**src/rtl/pingpong_ram_ctrl.sv**
```systemverilog
// pingpong_ram_ctrl: single-clock ping-pong sequencer for a width-converting
// dual-port RAM split into two half-depth banks. An input stream fills one
// bank while the other bank is read out through a 2-entry output buffer that
// absorbs the one-cycle registered RAM read latency.
// Optional build macro PINGPONG_STATUS_EN exposes the live bank_full flags
// and a 16-bit count of read-bank releases (swap_cnt).
module pingpong_ram_ctrl #(
   parameter int WIDTH_WR = 8,
   parameter int DEPTH_WR = 128,
   parameter int WIDTH_RD = 16,
   parameter int DEPTH_RD = 64
) (
   input  logic                        clk,
   input  logic                        rst_n,
   input  logic                        s_valid,
   output logic                        s_ready,
   input  logic [WIDTH_WR-1:0]         s_data,
   output logic                        m_valid,
   input  logic                        m_ready,
   output logic [WIDTH_RD-1:0]         m_data,
   output logic                        ram_wr_en,
   output logic [$clog2(DEPTH_WR)-1:0] ram_wr_addr,
   output logic [WIDTH_WR-1:0]         ram_wr_data,
   output logic [$clog2(DEPTH_RD)-1:0] ram_rd_addr,
   input  logic [WIDTH_RD-1:0]         ram_rd_data
`ifdef PINGPONG_STATUS_EN
   ,
   output logic [1:0]                  bank_full,
   output logic [15:0]                 swap_cnt
`endif
);

   localparam int WC_W = $clog2(DEPTH_WR) - 1;
   localparam int RC_W = $clog2(DEPTH_RD) - 1;
   localparam logic [WC_W-1:0] WC_LAST = WC_W'(DEPTH_WR / 2 - 1);
   localparam logic [RC_W-1:0] RC_LAST = RC_W'(DEPTH_RD / 2 - 1);

   logic                wr_bank_q, wr_bank_d;
   logic                rd_bank_q, rd_bank_d;
   logic [WC_W-1:0]     wr_cnt_q, wr_cnt_d;
   logic [RC_W-1:0]     rd_cnt_q, rd_cnt_d;
   logic [1:0]          bank_full_q, bank_full_d;
   logic                inflight_q, inflight_d;
   logic [1:0]          fifo_cnt_q, fifo_cnt_d;
   logic                fifo_rptr_q, fifo_rptr_d;
   logic                fifo_wptr_q, fifo_wptr_d;
   logic [WIDTH_RD-1:0] fifo_mem_q [2];
   logic [WIDTH_RD-1:0] fifo_mem_d [2];

   logic       wr_acc, wr_last, rd_issue, rd_last, pop;
   logic [1:0] occ, set_full, clr_full;

   // Write side: a bank accepts data until it is marked full. Writes are
   // suppressed while reset is held so nothing reaches the RAM.
   assign s_ready     = !bank_full_q[wr_bank_q];
   assign wr_acc      = s_valid && s_ready && rst_n;
   assign wr_last     = (wr_cnt_q == WC_LAST);
   assign ram_wr_en   = wr_acc;
   assign ram_wr_addr = {wr_bank_q, wr_cnt_q};
   assign ram_wr_data = s_data;

   // Read side: occupancy counts buffered words plus the read in flight,
   // minus a word leaving this cycle, so a held m_ready streams every cycle.
   assign pop         = m_valid && m_ready;
   assign occ         = fifo_cnt_q + {1'b0, inflight_q} - {1'b0, pop};
   assign rd_issue    = bank_full_q[rd_bank_q] && (occ < 2'd2);
   assign rd_last     = (rd_cnt_q == RC_LAST);
   assign ram_rd_addr = {rd_bank_q, rd_cnt_q};
   assign m_valid     = (fifo_cnt_q != 2'd0);
   assign m_data      = fifo_mem_q[fifo_rptr_q];

   // A bank is released as soon as its last address is issued: the RAM has
   // already sampled it, so the writer may reuse the bank on the next edge.
   assign set_full[0] = wr_acc && wr_last && !wr_bank_q;
   assign set_full[1] = wr_acc && wr_last &&  wr_bank_q;
   assign clr_full[0] = rd_issue && rd_last && !rd_bank_q;
   assign clr_full[1] = rd_issue && rd_last &&  rd_bank_q;

   // Next-state for bank ownership, counters and the output buffer.
   always_comb begin
      wr_bank_d   = wr_bank_q;
      wr_cnt_d    = wr_cnt_q;
      rd_bank_d   = rd_bank_q;
      rd_cnt_d    = rd_cnt_q;
      bank_full_d = (bank_full_q | set_full) & ~clr_full;
      inflight_d  = rd_issue;
      fifo_mem_d  = fifo_mem_q;
      fifo_wptr_d = fifo_wptr_q ^ inflight_q;
      fifo_rptr_d = fifo_rptr_q ^ pop;
      fifo_cnt_d  = fifo_cnt_q + {1'b0, inflight_q} - {1'b0, pop};
      if (wr_acc) begin
         wr_cnt_d = wr_cnt_q + 1'b1;
         if (wr_last) begin
            wr_bank_d = !wr_bank_q;
            wr_cnt_d  = '0;
         end
      end
      if (rd_issue) begin
         rd_cnt_d = rd_cnt_q + 1'b1;
         if (rd_last) begin
            rd_bank_d = !rd_bank_q;
            rd_cnt_d  = '0;
         end
      end
      if (inflight_q) begin
         fifo_mem_d[fifo_wptr_q] = ram_rd_data;
      end
   end

   // State registers; reset discards all banks and buffered words at once.
   always_ff @(posedge clk or negedge rst_n) begin
      if (!rst_n) begin
         wr_bank_q     <= 1'b0;
         rd_bank_q     <= 1'b0;
         wr_cnt_q      <= '0;
         rd_cnt_q      <= '0;
         bank_full_q   <= 2'b00;
         inflight_q    <= 1'b0;
         fifo_cnt_q    <= 2'd0;
         fifo_rptr_q   <= 1'b0;
         fifo_wptr_q   <= 1'b0;
         fifo_mem_q[0] <= '0;
         fifo_mem_q[1] <= '0;
      end else begin
         wr_bank_q     <= wr_bank_d;
         rd_bank_q     <= rd_bank_d;
         wr_cnt_q      <= wr_cnt_d;
         rd_cnt_q      <= rd_cnt_d;
         bank_full_q   <= bank_full_d;
         inflight_q    <= inflight_d;
         fifo_cnt_q    <= fifo_cnt_d;
         fifo_rptr_q   <= fifo_rptr_d;
         fifo_wptr_q   <= fifo_wptr_d;
         fifo_mem_q[0] <= fifo_mem_d[0];
         fifo_mem_q[1] <= fifo_mem_d[1];
      end
   end

   // A bank can only be set while empty and cleared while full.
   a_no_set_clr_same_bank: assert property (@(posedge clk) disable iff (!rst_n)
      (set_full & clr_full) == 2'b00);

`ifdef PINGPONG_STATUS_EN
   logic [15:0] swap_cnt_q, swap_cnt_d;

   assign swap_cnt_d = (clr_full != 2'b00) ? swap_cnt_q + 16'd1 : swap_cnt_q;

   // Release counter, wraps naturally at 16 bits.
   always_ff @(posedge clk or negedge rst_n) begin
      if (!rst_n) swap_cnt_q <= 16'd0;
      else        swap_cnt_q <= swap_cnt_d;
   end

   assign bank_full = bank_full_q;
   assign swap_cnt  = swap_cnt_q;
`endif

endmodule

```
**config.mk**
```make
export PLATFORM = ihp-sg13g2
export DESIGN_NAME = pingpong_ram_ctrl
export DESIGN_NICKNAME = d
export VERILOG_FILES = /design/src/rtl/pingpong_ram_ctrl.sv
export SDC_FILE = /design/constraint.sdc
export NUM_CORES = 1
export LEC_CHECK = 0
export BUFFER_PORTS_ARGS = -buffer_cell sg13g2_buf_2
export CAP_MARGIN = 25
export CORE_UTILIZATION = 45
export CTS_CLUSTER_SIZE = 6
export DETAILED_ROUTE_END_ITERATION = 8
export PLACE_DENSITY = 0.74
export SLEW_MARGIN = 10
export SYNTH_ARGS = -nofsm -noshare
export SYNTH_HDL_FRONTEND = slang
export SYNTH_SLANG_ARGS = --single-unit
```
**constraint.sdc**
```tcl
create_clock -name clk -period 1.15 [get_ports clk]
set_input_delay 0.0575 -clock clk [delete_from_list [all_inputs] [get_ports clk]]
set_output_delay 0.0575 -clock clk [all_outputs]
set_load 0.02 [all_outputs]
```
==> metrics.csv <==
metric,value,unit
Hold Crit Class,primary input to flip-flop,
H-tree depth,3,
Clock Latency Late Sink,240,ps
CTS tree,done,
grt ovf,0,
CP dominant cell by count,buf_2,
Final Cycle Share,91.9,%
Critical Path RT,1090,ps
Worst EP arrival,1000,ps
starting density of the core,46.6,%
Fin Clk Skew,3.35,ps
initial antenna violation count,0,
first-pass GRT wire length,10.5,mm
reg2reg end,rd_cnt_q[0],
clk slew on worst S/H paths,50,ps
r2r startpoint,inflight_q,
VDD IR max,10.8,mV
final setup violation count,0,
FMAX,946,MHz
Metal2 usage,14.9,%
DRC violations left,0,
Slew headroom,90.5,%
drt wl/cell,26.5,µm
top post-synthesis cells by area,"dfrbpq_1, mux2_1, xnor2_1, xor2_1, buf_1",
post-synthesis net count,208,
dpl ws,152,ps
Port Buf Inserts,51,
io pins,68,
utilization of the core after routing,54.9,%
row cnt,25,
Worst path depth,3,
Final ANT Viol Nets,0,
die width,132,µm
Yosys warnings,1,
Iteration-0 DRC Markers,80,
Main synth FF type,dfrbpq_1,
Via Count,1436,
Synth top cells by count,"dfrbpq_1, mux2_1, buf_1",
WS Path Type,flip-flop to output pin,
CP endpoint,m_data[10],
Synth area leader,dfrbpq_1,
Placer Congestion,0.514,
die area,17500,µm²
die height,132,µm
iteration count of the initial detailed-routing pass,4,
endpoints failing hold,0,
"Buf+Inv Stages, Crit Path",2,
Reg2Reg Depth,4,
"Most Used Layer, Global Route",Metal2,
CP Launch Type,flip-flop,
Finished Layout Cells,253,
Layout fillers,474,
Metal4 Track Usage GR,0.0810,%
Metal3 Use GR,8.06,%
family with the most delay on the worst path,buffers and inverters,
Power Total,7210,µW
worst setup margin,92.7,ps
mean post-synth cell area,23.6,µm²
Total GRT Usage,5.53,%
"Seq/Total Area, Yosys",60.0,%
PostCTS Resize Cnt,0,
core area,9120,µm²
fin crit period,1060,ps
post-synthesis cell count,180,
pin count of the biggest net entering global routing,9,
via/cell ratio,5.68,
Mapped Area,4250,µm²
CTS Sinks,52,
CTS Buf Count,9,
vias in the first global route,1631,
Layout Nets,279,
Worst setup EP type,output pin,
P_leak,0.292,µW
Detailed Place HPWL,5.04,mm
P&R area growth vs syn,17.9,%
CTS Hold Buffers Added,0,
drt total wl,6.70,mm
Power Dens Cells,1440,nW/µm²
crit-path cells,"buf_2, mux2_1, buf_2",
Worst Max-Slew Pin Slew,239,ps
placed insts,231,
Tapcells,0,
crit path launch,fifo_rptr_q,
clk root buf,buf_4,
Critical Path Fanout Max,7,
reg-to-reg setup timing slack,140,ps
clk buf depth,2,
share of layout cells above drive strength 1,26.9,%
register bit count reported by yosys,52,
top-count cell post-synth,dfrbpq_1,
post-synth top area share,60.0,%
RSZ-0062 raised after global routing,false,
max-fanout violation count,0,
Synth cell types,25,
"Slowest-stage cell, CP",dfrbpq_1,
CP peak stage delay,290,ps
outcome,"finished, final reports clean",
setup TNS,0,ps
Post-CTS Repair Setup Buffers,0,
max-cap viol count,0,
Pins Over Slew Limit,0,
ANT cells,0,
[worst reg2reg max path, stage by stage, from the launching register on]
cell and delay, ps:
dfrbpq_1 250, nor2b_1 180, mux2_2 240, and2_2 130
xor2_1 100
[cell type report]
class	count	area [µm²]	share of cell area, %
multi-input combinational	110	1560	31.2
clock inverter	4	21.8	0.435
timing repair buffer	75	726	14.5
inverter	3	16.3	0.326
sequential	52	2550	50.9
clock buffer	9	131	2.61
[cells in the final DEF (no fill, tap or decap), drive strengths merged]
| cell type | Yosys | layout |
|---|---|---|
| inv | 3 | 7 |
| buf | 15 | 75 |
| xor2 | 6 | 6 |
| nand4 | 4 | 4 |
| nor2 | 3 | 3 |
| and2 | 4 | 4 |
| nor3 | 1 | 1 |
| o21ai | 1 | 1 |
| nand3 | 3 | 3 |
| nor2b | 6 | 6 |
| nand2 | 7 | 7 |
| nand2b | 3 | 3 |
| and3 | 4 | 4 |
| a22oi | 2 | 2 |
| dfrbpq | 52 | 52 |
| nand3b | 1 | 1 |
| a21oi | 4 | 4 |
| mux2 | 51 | 51 |
| or2 | 1 | 1 |
| dlygate4sd3 | 0 | 9 |
| xnor2 | 9 | 9 |
[registers in the layout, indices dropped and copies added, names as in the netlist]
| signal | count |
|---|---|
| inflight_q | 1 |
| wr_bank_q | 1 |
| bank_full_q | 2 |
| fifo_wptr_q | 1 |
| fifo_mem_q | 32 |
| fifo_rptr_q | 1 |
| wr_cnt_q | 6 |
| rd_bank_q | 1 |
| rd_cnt_q | 5 |
| fifo_cnt_q | 2 |
[kinds of logic (layout without fill, tap and decap cells)]
group	count (synthesis)	after routing	synth area share, %
DFF	52	52	60.0
muxes	51	51	21.8
and+or+nand+nor	37	37	8.29
buffers and inverters	18	91	3.16
xor gates and xnor gates	15	15	5.13
AOI/OAI and AO/OA	7	7	1.58
[layer usage]
layer | vias to the layer above | wire (µm)
Metal1 | 797 | -
Metal3 | 18 | 2700
Metal2 | 621 | 3960
Metal5 | - | 0
Metal4 | 0 | 40
[worst min-delay path by stage]
stage,from,to,slack (ps),cells past startpoint
floorplan,rst_n,bank_full_q[0],150,0
global placement,s_data[7],ram_wr_data[7],120,0
detailed placement,s_data[7],ram_wr_data[7],120,0
CTS,ram_rd_data[7],fifo_mem_q[7],4,2
global route,ram_rd_data[9],fifo_mem_q[25],-2,2
finish,ram_rd_data[9],fifo_mem_q[9],10,2
[power by group]
part	internal (µW)	switching, µW
logic	1410	1070
clock network	299	382
registers	3650	407
total	5350	1860
[per-stage QoR]
| stage | hold slack, ps | cell area, µm² |
|---|---|---|
| after floorplan | 155 | 4250 |
| after global placement | 115 | 4710 |
| after detailed placement | 115 | 4710 |
| after CTS | 3.66 | 4860 |
| after global routing | -2.40 | 5010 |
| final | 13.9 | 5010 |
No activity file was read; power rests on OpenSTA's default activity.
